--- src/rtl/uart_parity_unit.sv ---
// UART parity unit: TX parity generator pipelined to the serializer load, and an
// RX parity checker that follows the deserializer's start/sample strobes and keeps
// sticky and saturating-count error status.
module uart_parity_unit #(
    parameter int DATA_WIDTH    = 8,
    parameter int ERR_CNT_WIDTH = 8
) (
    input  logic                     CLK,
    input  logic                     RST,
    input  logic                     PAR_EN,
    input  logic [1:0]               PAR_TYPE,
    input  logic [DATA_WIDTH-1:0]    TX_DATA,
    input  logic                     TX_tick,
    output logic                     par_bit,
    input  logic                     RX_start,
    input  logic                     RX_SAMPLE,
    input  logic                     RX_IN,
    input  logic                     ERR_CLR,
    output logic                     rx_busy,
    output logic                     rx_done,
    output logic                     par_err,
    output logic                     par_err_sticky,
    output logic [ERR_CNT_WIDTH-1:0] err_cnt
);

    localparam int CNT_W = $clog2(DATA_WIDTH);
    localparam logic [CNT_W-1:0] LAST_BIT = CNT_W'(DATA_WIDTH - 1);

    typedef enum logic [1:0] {
        ST_IDLE,
        ST_DATA,
        ST_PAR
    } rx_state_e;

    // Parity configuration frozen for the duration of one received frame.
    typedef struct packed {
        logic       en;
        logic [1:0] ptype;
    } rx_cfg_t;

    // Parity bit for a given type, from the XOR of the data bits.
    function automatic logic par_f(input logic [1:0] ptype, input logic xor_bits);
        case (ptype)
            2'b00:   return xor_bits;
            2'b01:   return ~xor_bits;
            2'b10:   return 1'b1;
            default: return 1'b0;
        endcase
    endfunction

    logic [DATA_WIDTH-1:0]    tx_data_q, tx_data_d;
    logic                     par_bit_q, par_bit_d;
    rx_state_e                state_q, state_d;
    logic                     acc_q, acc_d;
    logic [CNT_W-1:0]         cnt_q, cnt_d;
    rx_cfg_t                  cfg_q, cfg_d;
    logic                     done_q, done_d;
    logic                     err_q, err_d;
    logic                     sticky_q, sticky_d;
    logic [ERR_CNT_WIDTH-1:0] err_cnt_q, err_cnt_d;
    logic                     mismatch;

    // TX: capture the new word and emit parity of the previously captured word.
    always_comb begin
        // NOTE: every combinational output is given a default first so no path leaves it unassigned (no latch).
        tx_data_d = tx_data_q;
        par_bit_d = par_bit_q;
        if (TX_tick) begin
            tx_data_d = TX_DATA;
            par_bit_d = PAR_EN ? par_f(PAR_TYPE, ^tx_data_q) : 1'b1;
        end
    end

    // TX state register; par_bit idles at the stop level.
    always_ff @(posedge CLK or negedge RST) begin
        // NOTE: state uses non-blocking assignments so all registers update together at the edge.
        if (!RST) begin
            tx_data_q <= '0;
            par_bit_q <= 1'b1;
        end else begin
            tx_data_q <= tx_data_d;
            par_bit_q <= par_bit_d;
        end
    end

    // RX next-state: start always restarts the frame, samples advance it, errors beat clears.
    always_comb begin
        state_d   = state_q;
        acc_d     = acc_q;
        cnt_d     = cnt_q;
        cfg_d     = cfg_q;
        done_d    = 1'b0;
        err_d     = 1'b0;
        sticky_d  = sticky_q;
        err_cnt_d = err_cnt_q;
        mismatch  = 1'b0;

        if (ERR_CLR) begin
            sticky_d  = 1'b0;
            err_cnt_d = '0;
        end

        if (RX_start) begin
            state_d   = ST_DATA;
            acc_d     = 1'b0;
            cnt_d     = '0;
            cfg_d.en    = PAR_EN;
            cfg_d.ptype = PAR_TYPE;
        end else if (RX_SAMPLE) begin
            case (state_q)
                ST_DATA: begin
                    acc_d = acc_q ^ RX_IN;
                    cnt_d = cnt_q + CNT_W'(1);
                    if (cnt_q == LAST_BIT) begin
                        if (cfg_q.en) begin
                            state_d = ST_PAR;
                        end else begin
                            state_d = ST_IDLE;
                            done_d  = 1'b1;
                        end
                    end
                end
                ST_PAR: begin
                    state_d  = ST_IDLE;
                    done_d   = 1'b1;
                    mismatch = (RX_IN != par_f(cfg_q.ptype, acc_q));
                end
                default: ;
            endcase
        end

        if (mismatch) begin
            err_d    = 1'b1;
            sticky_d = 1'b1;
            if (ERR_CLR) begin
                err_cnt_d = ERR_CNT_WIDTH'(1);
            end else if (!(&err_cnt_q)) begin
                err_cnt_d = err_cnt_q + ERR_CNT_WIDTH'(1);
            end
        end
    end

    // RX state register; reset discards any frame in progress.
    always_ff @(posedge CLK or negedge RST) begin
        if (!RST) begin
            state_q   <= ST_IDLE;
            acc_q     <= 1'b0;
            cnt_q     <= '0;
            cfg_q     <= '0;
            done_q    <= 1'b0;
            err_q     <= 1'b0;
            sticky_q  <= 1'b0;
            err_cnt_q <= '0;
        end else begin
            state_q   <= state_d;
            acc_q     <= acc_d;
            cnt_q     <= cnt_d;
            cfg_q     <= cfg_d;
            done_q    <= done_d;
            err_q     <= err_d;
            sticky_q  <= sticky_d;
            err_cnt_q <= err_cnt_d;
        end
    end

    assign par_bit        = par_bit_q;
    assign rx_busy        = (state_q != ST_IDLE);
    assign rx_done        = done_q;
    assign par_err        = err_q;
    assign par_err_sticky = sticky_q;
    assign err_cnt        = err_cnt_q;

endmodule

--- config.mk ---
export PLATFORM = asap7
export DESIGN_NAME = uart_parity_unit
export DESIGN_NICKNAME = d
export VERILOG_FILES = /design/src/rtl/uart_parity_unit.sv
export SDC_FILE = /design/constraint.sdc
export NUM_CORES = 1
export LEC_CHECK = 0
export BUFFER_PORTS_ARGS = -buffer_cell BUFx2_ASAP7_75t_R
export CAP_MARGIN = 20
export CELL_PAD_IN_SITES_DETAIL_PLACEMENT = 1
export CELL_PAD_IN_SITES_GLOBAL_PLACEMENT = 2
export CORE_MARGIN = 1
export CORE_UTILIZATION = 40
export CORNER = WC
export DETAILED_ROUTE_END_ITERATION = 8
export GPL_TIMING_DRIVEN = 0
export PLACE_DENSITY_LB_ADDON = 0.1
export SYNTH_ARGS = -nofsm -noshare
export SYNTH_HDL_FRONTEND = slang
export SYNTH_SLANG_ARGS = --single-unit
--- constraint.sdc ---
# times in ps, capacitances in fF
create_clock -name CLK -period 855 [get_ports CLK]
set_input_delay 171 -clock CLK [delete_from_list [all_inputs] [get_ports CLK]]
set_output_delay 171 -clock CLK [all_outputs]
set_load 5 [all_outputs]
=== Yosys cells after proc, flatten, opt, wreduce, memory -nomap -nowiden ===
Cells that the tools add are included.

* Memories kept: 0
* Bits in latches: 0
* Memory bits (read-only): 0
* Bits in registers: 29
* RAM bits: 0
* Input port bits: 18

* Divide/modulo/power cells: 0
* Eq/ne operators: 9
* Add/sub/neg operators: 2
* $lt $le $gt $ge: 0
* Reduce and logical (&&, ||, !) cells: 11
* Shift-type cells: 0
* Multiply operators: 0
* Muxes and demuxes: 32
* Bitwise logic cells: 3

{| class="wikitable"
|+ Operators with widths
! cell !! count
|-
| $mux W8 || 4
|-
| $mux W1 || 17
|-
| $mux W3 || 3
|-
| $add A8 B1 Y8 const B || 1
|-
| $mux W2 || 4
|-
| $reduce_and A8 Y1 || 1
|-
| $reduce_bool A2 Y1 || 4
|-
| $reduce_xor A8 Y1 || 1
|-
| $eq A2 B1 Y1 const B || 3
|-
| $eq A2 B2 Y1 const B || 3
|-
| $pmux W1 S3 || 2
|-
| $logic_not A2 Y1 || 2
|-
| $pmux W2 S2 || 1
|-
| $add A3 B1 Y3 const B || 1
|-
| $eq A3 B3 Y1 const B || 1
|-
| $ne A3 B3 Y1 const B || 1
|-
| $reduce_and A3 Y1 || 1
|-
| $reduce_bool A3 Y1 || 1
|-
| $not A1 Y1 || 2
|-
| $pmux W1 S2 || 1
|-
| $reduce_and A2 Y1 || 1
|-
| $ne A1 B1 Y1 || 1
|-
| $xor A1 B1 Y1 || 1
|}

=== Logic depth before layout (Yosys ltp) ===
Gate-level depths: netlist of the first run.

* Depth after elaboration: 10
* Mapped depth: 8
* Mapped depth without buffers: 6

=== Worst setup path after synthesis of the first run ===
No wires, ideal clock.

* Kind: input -> register
* From: input port RX_start
* To: register err_cnt_q[5] (netlist: err_cnt[5])
* Arrival: 463.5 ps
* Cell stages on the path: 7
* Path slack: 380.9 ps
* Buffers on the path: 3
* Required time: 844.4 ps
* Path through: BUFx6f OR4x1 OR2x2 BUFx6f OR4x1 OA211x2 BUFx6f

* Cells in the longest elaborated chain, start to end: 2

{| class="wikitable"
|+ Ends and longest elaborated chain
! element !! RTL line !! text
|-
| from (decl) || 15 || <nowiki>input logic RX_start,</nowiki>
|-
| $mux W1 || 103 || <nowiki>if (RX_start) begin</nowiki>
|-
| $mux W8 || 132 || <nowiki>if (mismatch) begin</nowiki>
|-
| net err_cnt_d[5] || 60 || <nowiki>logic [ERR_CNT_WIDTH-1:0] err_cnt_q, err_cnt_d;</nowiki>
|-
| to (signal assigned) || 162 || <nowiki>err_cnt_q <= err_cnt_d;</nowiki>
|-
| to (decl) || 60 ||
|}

The timed path passes the listed nets, and every way through them passes these cells.
A chain may end at the register's enable or synchronous reset.

=== Worst setup path in the final report of the first run ===
* From: register state_q[0]
* To: output port rx_busy

* Cells in the longest elaborated chain, start to end: 1

{| class="wikitable"
|+ Ends and longest elaborated chain
! element !! RTL line !! text
|-
| from (decl) || 53 || <nowiki>rx_state_e state_q, state_d;</nowiki>
|-
| from (signal assigned) || 155 || <nowiki>state_q <= state_d;</nowiki>
|-
| $reduce_bool A2 Y1 || 167 || <nowiki>assign rx_busy = (state_q != ST_IDLE);</nowiki>
|-
| to (decl) || 19 || <nowiki>output logic rx_busy,</nowiki>
|}

No other way between the ends.

==> results of run 1 <==
synth_stat cells:
| cell | n |
|---|---|
| DFFASRHQNx1 | 29 |
| INVx1 | 18 |
| AO21x1 | 14 |
| NOR2x1 | 14 |
| AND3x1 | 8 |
| NAND2x1 | 8 |
| XNOR2x2 | 7 |
| OAI21x1 | 6 |
| OR4x1 | 6 |
| BUFx2 | 5 |
| OR3x1 | 5 |
| OA211x2 | 4 |
| OR2x2 | 4 |
| BUFx6f | 3 |
| AND2x2 | 2 |
| INVx2 | 2 |
| OR5x1 | 2 |
| XOR2x2 | 2 |
| AND4x1 | 1 |
| AO221x1 | 1 |
| AO22x1 | 1 |
| AOI21x1 | 1 |
| OA21x2 | 1 |
| OA22x2 | 1 |
| TIEHIx1 | 1 |
| XNOR2x1 | 1 |
per-layer routing:
metal / global-route usage / routed length (µm) / part of all wire
M2: 0.115 / 150 / 0.38
M3: 0.130 / 212 / 0.53
M4: 0.0256 / 21 / 0.053
M5: 0.0239 / 16 / 0.040
M6: 0 / 0 / 0
M7: 0 / 0 / 0
through the flow:
stage	std cells	power [mW]	hold WS [ps]
after floorplan	175	0.0352	85.3
after global placement	257	0.0379	91.2
after detailed placement	257	0.0381	92.5
after CTS	265	0.0585	92.8
after global routing	265	0.0604	95.2
final	265	0.0580	94.5
critical path, delay by kind of cell (launching register included):
kind | cells | cell delay (ps)
buf+inv | 1 | 49
flops | 1 | 137
simple gates | 1 | 37
state kept, by name, indices dropped and copies added (netlist names):
| signal | cells |
|---|---|
| state_q | 2 |
| tx_data_q | 8 |
| rx_done | 1 |
| par_bit | 1 |
| par_err | 1 |
| err_cnt | 8 |
| cnt_q | 3 |
| acc_q | 1 |
| cfg_q | 3 |
| par_err_sticky | 1 |
worst max-delay path by stage:
stage                     from    endpoint  slack [ps]  cells after the start
floorplan             RX_start  err_cnt[5]         381                      7
global placement     RX_SAMPLE  err_cnt[5]         341                      8
detailed placement   RX_SAMPLE  err_cnt[5]         341                      8
CTS                 state_q[0]     rx_busy         384                      2
global route        state_q[0]     rx_busy         371                      2
finish              state_q[0]     rx_busy         387                      2
power groups by stage:
stage                     registers, mW  logic [mW]  clock network, mW
after global routing             0.0246      0.0137             0.0221
after global placement           0.0251      0.0128                  0
final                            0.0244      0.0130             0.0206
after floorplan                  0.0250      0.0102                  0
after detailed placement         0.0251      0.0130                  0
after CTS                        0.0245      0.0130             0.0210
cell type report:
| class | count | share of cell area |
|---|---|---|
| sequential | 29 | 0.400 |
| inverter | 20 | 0.0329 |
| buffer | 8 | 0.0292 |
| multi-input combinational | 89 | 0.334 |
| clock buffer | 6 | 0.0207 |
| tap | 54 | 0.0573 |
| tie | 29 | 0.0462 |
| timing repair buffer | 28 | 0.0743 |
| clock inverter | 2 | 0.00531 |
cells by family after synthesis:
group,count (synthesis),share of synthesized area
AOI/OAI and AO/OA,29,0.138
xor gates and xnor gates,10,0.0738
buffers and inverters,28,0.0778
DFF,29,0.501
other,1,0.00199
and+or+nand+nor,50,0.207
==> impl_metrics.json, run 1 <==
{
  "vias": 1463,
  "reg2reg_to": "err_cnt[5]",
  "worst-setup-path-type": "reg -> out",
  "drv_cap": 0,
  "utilization": 0.513,
  "status": "complete, no violations",
  "netSwitchingFraction": 0.320,
  "yosys-top-cells-area": "DFFASRHQNx1 50%, AO21x1 5.6%, NOR2x1 5.6%",
  "vias_per_cell": 5.52,
  "ys_ff_latch": 29,
  "start_util": 0.410,
  "ys_seq_area_frac": 0.501,
  "critPathSlowestCell": "DFFASRHQNx1",
  "fmax_mhz": 2140,
  "grtUsageTotal": 0.0604,
  "clock-sinks": 29,
  "gr-total-overflow": 0,
  "pwr-share-seq": 0.422,
  "cts_tree": "built",
  "final_antenna_net_count": 0,
  "root_buffer": "BUFx2",
  "hp-class": "reg -> reg",
  "htreeDepth": 2,
  "rrSetupSlack_ps": 418,
  "cts_buffers": 5,
  "port_buffers": 28,
  "coreArea_um2": 53.5,
  "ys_types": 26,
  "end_kind": "output port",
  "cts_hold_buf": 0,
  "grt_pass1_vias": 1565,
  "worst_pin_slew_ps": 199,
  "seq_area_um2": 11.0,
  "first_pass_iters": 3,
  "num-fill-cells": 386,
  "avgSynthCellArea_um2": 0.149,
  "min_period_over_period": 0.548,
  "clk_latency_ps": 75,
  "post-cts-setup-buffers": 0,
  "peakVddDrop_uv": 603,
  "boundaryPins": 31,
  "rsz0062_at_grt": "false",
  "p_comb_frac": 0.223,
  "holdPathEnd": "err_cnt[7]",
  "yosysWarnings": 1,
  "critPathLaunchType": "flip-flop",
  "cts_resized": 0,
  "yosysTopAreaCell": "DFFASRHQNx1",
  "timing.final.ws_setup_ps": 387,
  "slew_viol_final": 0,
  "max_stage_delay_ps": 137,
  "n_antenna_cell": 0,
  "dieArea_um2": 88.4,
  "setup_viol": 0,
  "die_h_um": 9.40,
  "multi_input_area_um2": 9.19,
  "globalplace.congestion": 0.509,
  "fin_crit_ps": 468,
  "arrival_ps": 297,
  "layout-drive-gt1-share": 0.318,
  "fin_setup_tns_ps": 0,
  "power_density_mw_per_mm2": 2110,
  "netlist_instances": 147,
  "drt-wirelength-per-cell_um": 1.51,
  "reg2reg_from": "state_q[0]",
  "grt_pass1_wl_um": 676,
  "p_int_uw": 39.2,
  "synth_area_um2": 21.9,
  "hold_viol": 0,
  "crit_chain": "NAND2x1 -> BUFx2",
  "min_from": "err_cnt[7]",
  "nets": 228,
  "wirelength_um": 399,
  "worstPathMaxFanout": 7,
  "reg2regPathDepth": 7,
  "maxSlewHeadroom": 0.379,
  "area_growth_pct": 25.3,
  "final_common_cell": "BUFx2",
  "worst_clock_skew_ps": 7.37,
  "drcViolationCount": 0,
  "required_ps": 684,
  "grt_max_degree": 30,
  "p_leak_nw": 269,
  "rows": 27,
  "p_sw_uw": 18.5,
  "fin_area_um2": 27.5,
  "hpwl_um": 305,
  "placed_cell_area_um2": 26.8,
  "layout_common_cells": "38 x BUFx2, 29 x DFFASRHQNx1, 29 x TIEHIx1",
  "yosys.area.top_type_share": 0.501,
  "place_ws_ps": 341,
  "clkPwrFrac": 0.355,
  "die_w_um": 9.40,
  "cts_max_path_buffers": 2,
  "hold_depth": 1,
  "drt_iter0_markers": 42,
  "clkTransAtPathRegs_ps": 47
}
Power figures use the tool's default switching activity.
==> run 2, diff against run 1 <==
- ABC_AREA: unset -> 1
- CORE_UTILIZATION: 40 -> 37
- clock period: 855 -> 453 ps (I/O delays scaled with it)
==> impl_metrics.json, run 2 <==
{
  "fin_crit_ps": 404,
  "worst-setup-path-type": "reg -> reg",
  "grt_max_degree": 30,
  "min_period_over_period": 0.892,
  "yosysWarnings": 1,
  "rows": 29,
  "ys_seq_area_frac": 0.473,
  "grt_pass1_wl_um": 714,
  "yosysMostFrequentCell": "DFFASRHQNx1",
  "clock-sinks": 29,
  "fin_setup_tns_ps": 0,
  "reg2reg_to": "err_cnt[6]",
  "peakVddDrop_uv": 1130,
  "fin_area_um2": 28.9,
  "status": "complete, no violations",
  "drv_cap": 0,
  "ys_types": 30,
  "layout-drive-gt1-share": 0.293,
  "synth_xor_area_frac": 0.0696,
  "reg2reg_from": "state_q[1]",
  "num-fill-cells": 421,
  "first_pass_iters": 2,
  "hp-class": "in -> reg",
  "synth_compound_area_frac": 0.148,
  "holdPathEnd": "tx_data_q[7]",
  "required_ps": 496,
  "ys_ff_latch": 29,
  "final_common_cell": "BUFx2",
  "vias_per_cell": 5.41,
  "reg2regPathDepth": 7,
  "die_h_um": 9.93,
  "clkTransAtPathRegs_ps": 45,
  "avgSynthCellArea_um2": 0.144,
  "n_antenna_cell": 0,
  "worstPathMaxFanout": 10,
  "cts_hold_buf": 0,
  "post-cts-setup-buffers": 0,
  "hold_viol": 0,
  "p_int_uw": 72.9,
  "p_comb_frac": 0.245,
  "grt_pass1_vias": 1641,
  "end_kind": "flip-flop",
  "yosysTopAreaCell": "DFFASRHQNx1",
  "drt_iter0_markers": 28,
  "fmax_mhz": 2470,
  "hpwl_um": 320,
  "globalplace.congestion": 0.552,
  "finalPower_uw": 109,
  "hold_depth": 2,
  "rsz0062_at_grt": "false",
  "holdWs_ps": 38.6,
  "coreArea_um2": 61.7,
  "ys.flop_type": "DFFASRHQNx1",
  "cts_resized": 0,
  "start_util": 0.377,
  "drcViolationCount": 0,
  "wirelength_um": 411,
  "p_sw_uw": 35.8,
  "boundaryPins": 31,
  "critPathLaunchType": "flip-flop",
  "htreeDepth": 2,
  "synth_area_um2": 23.3,
  "yosys.area_share.simple": 0.248,
  "yosys.area.top_type_share": 0.473,
  "cts_tree": "built",
  "die_w_um": 9.93,
  "clkPwrFrac": 0.337,
  "timing.final.ws_setup_ps": 48.8,
  "grtUsageTotal": 0.0558,
  "slew_viol_final": 0,
  "worst_pin_slew_ps": 200,
  "layout_common_cells": "36 x BUFx2, 29 x DFFASRHQNx1, 29 x TIEHIx1",
  "ys_async_sr_fraction": 1.00,
  "synthTopCellsByCount": "29 x DFFASRHQNx1, 22 x INVx1, 20 x NOR2x1, 16 x AO21x1, 12 x NAND2x1",
  "yosys-top-cells-area": "DFFASRHQNx1 47%, NOR2x1 7.5%, AO21x1 6.0%",
  "netlist_instances": 161,
  "cts_buffers": 5,
  "area_growth_pct": 24.3,
  "cts_max_path_buffers": 2,
  "drt-wirelength-per-cell_um": 1.45,
  "dieArea_um2": 98.5,
  "place_ws_ps": 51.9,
  "rrSetupSlack_ps": 49,
  "synth_comb_area_leader": "simple AND/OR/NAND/NOR gates",
  "root_buffer": "BUFx2",
  "vias": 1530,
  "netSwitchingFraction": 0.328,
  "placed_cell_area_um2": 28.2,
  "synthAdderAreaFrac": 0,
  "setup_viol": 0,
  "port_buffers": 28,
  "worst_clock_skew_ps": 7.55,
  "min_from": "TX_DATA[7]",
  "arrival_ps": 448,
  "power_density_mw_per_mm2": 3770,
  "clk_latency_ps": 73,
  "final_antenna_net_count": 0,
  "pwr-share-seq": 0.418,
  "maxSlewHeadroom": 0.376,
  "p_leak_nw": 275,
  "gr-total-overflow": 0,
  "nets": 242
}
run 2: metal layers:
layer	wire, µm	up-vias	track usage
M7	0	-	0
M6	0	0	0
M5	17	0	0.0198
M4	31	20	0.0265
M3	203	61	0.113
M2	159	843	0.113
M1	-	606	-
run 2: worst max path at each step:
stage | from | end | slack [ps]
after CTS | state_q[1] | err_cnt[6] | 47
after detailed placement | state_q[1] | err_cnt[6] | 52
after floorplan | state_q[1] | err_cnt[2] | 78
after global routing | state_q[1] | err_cnt[6] | 37
final | state_q[1] | err_cnt[6] | 49
after global placement | RX_IN | err_cnt[0] | 57
run 2: layout make-up:
class | count | area [µm²] | share of cell area
clock buffers | 7 | 0.612 | 0.0212
plain buffers | 3 | 0.233 | 0.00807
clock inverters | 1 | 0.0729 | 0.00252
repair buffers | 28 | 2.04 | 0.0706
inverters | 25 | 1.17 | 0.0404
well taps | 58 | 1.69 | 0.0585
multi-input cells | 103 | 10.8 | 0.374
flip-flops and latches | 29 | 11.0 | 0.380
tie cells | 29 | 1.27 | 0.0439
run 2: per-stage QoR:
step,cells,util
5_1_grt,283,0.468
4_1_cts,283,0.468
3_5_place_dp,275,0.457
2_1_floorplan,189,-
3_3_place_gp,275,0.457
6_report,283,0.468
run 2: power by group through the flow:
stage | clock network, mW | logic, mW | registers (mW)
finish | 0.0367 | 0.0267 | 0.0455
global route | 0.0399 | 0.0284 | 0.0457
CTS | 0.0383 | 0.0269 | 0.0455
detailed placement | 0 | 0.0269 | 0.0468
global placement | 0 | 0.0265 | 0.0466
floorplan | 0 | 0.0217 | 0.0464
run 2: cell families (layout without fill, tap and decap cells):
family	Yosys count	after routing
flops	29	29
buf+inv	28	64
other cells	1	29
compound gates	33	33
simple gates	60	60
xor+xnor	10	10
run 2: worst max-delay path, stage by stage (launching register included):
cell and delay [ps]:
DFFASRHQNx1 119, INVx4 30, NAND2x2 20, OR3x2 64
NOR2x2 46, NAND2x2 32, OR2x2 42, OAI21x1 19
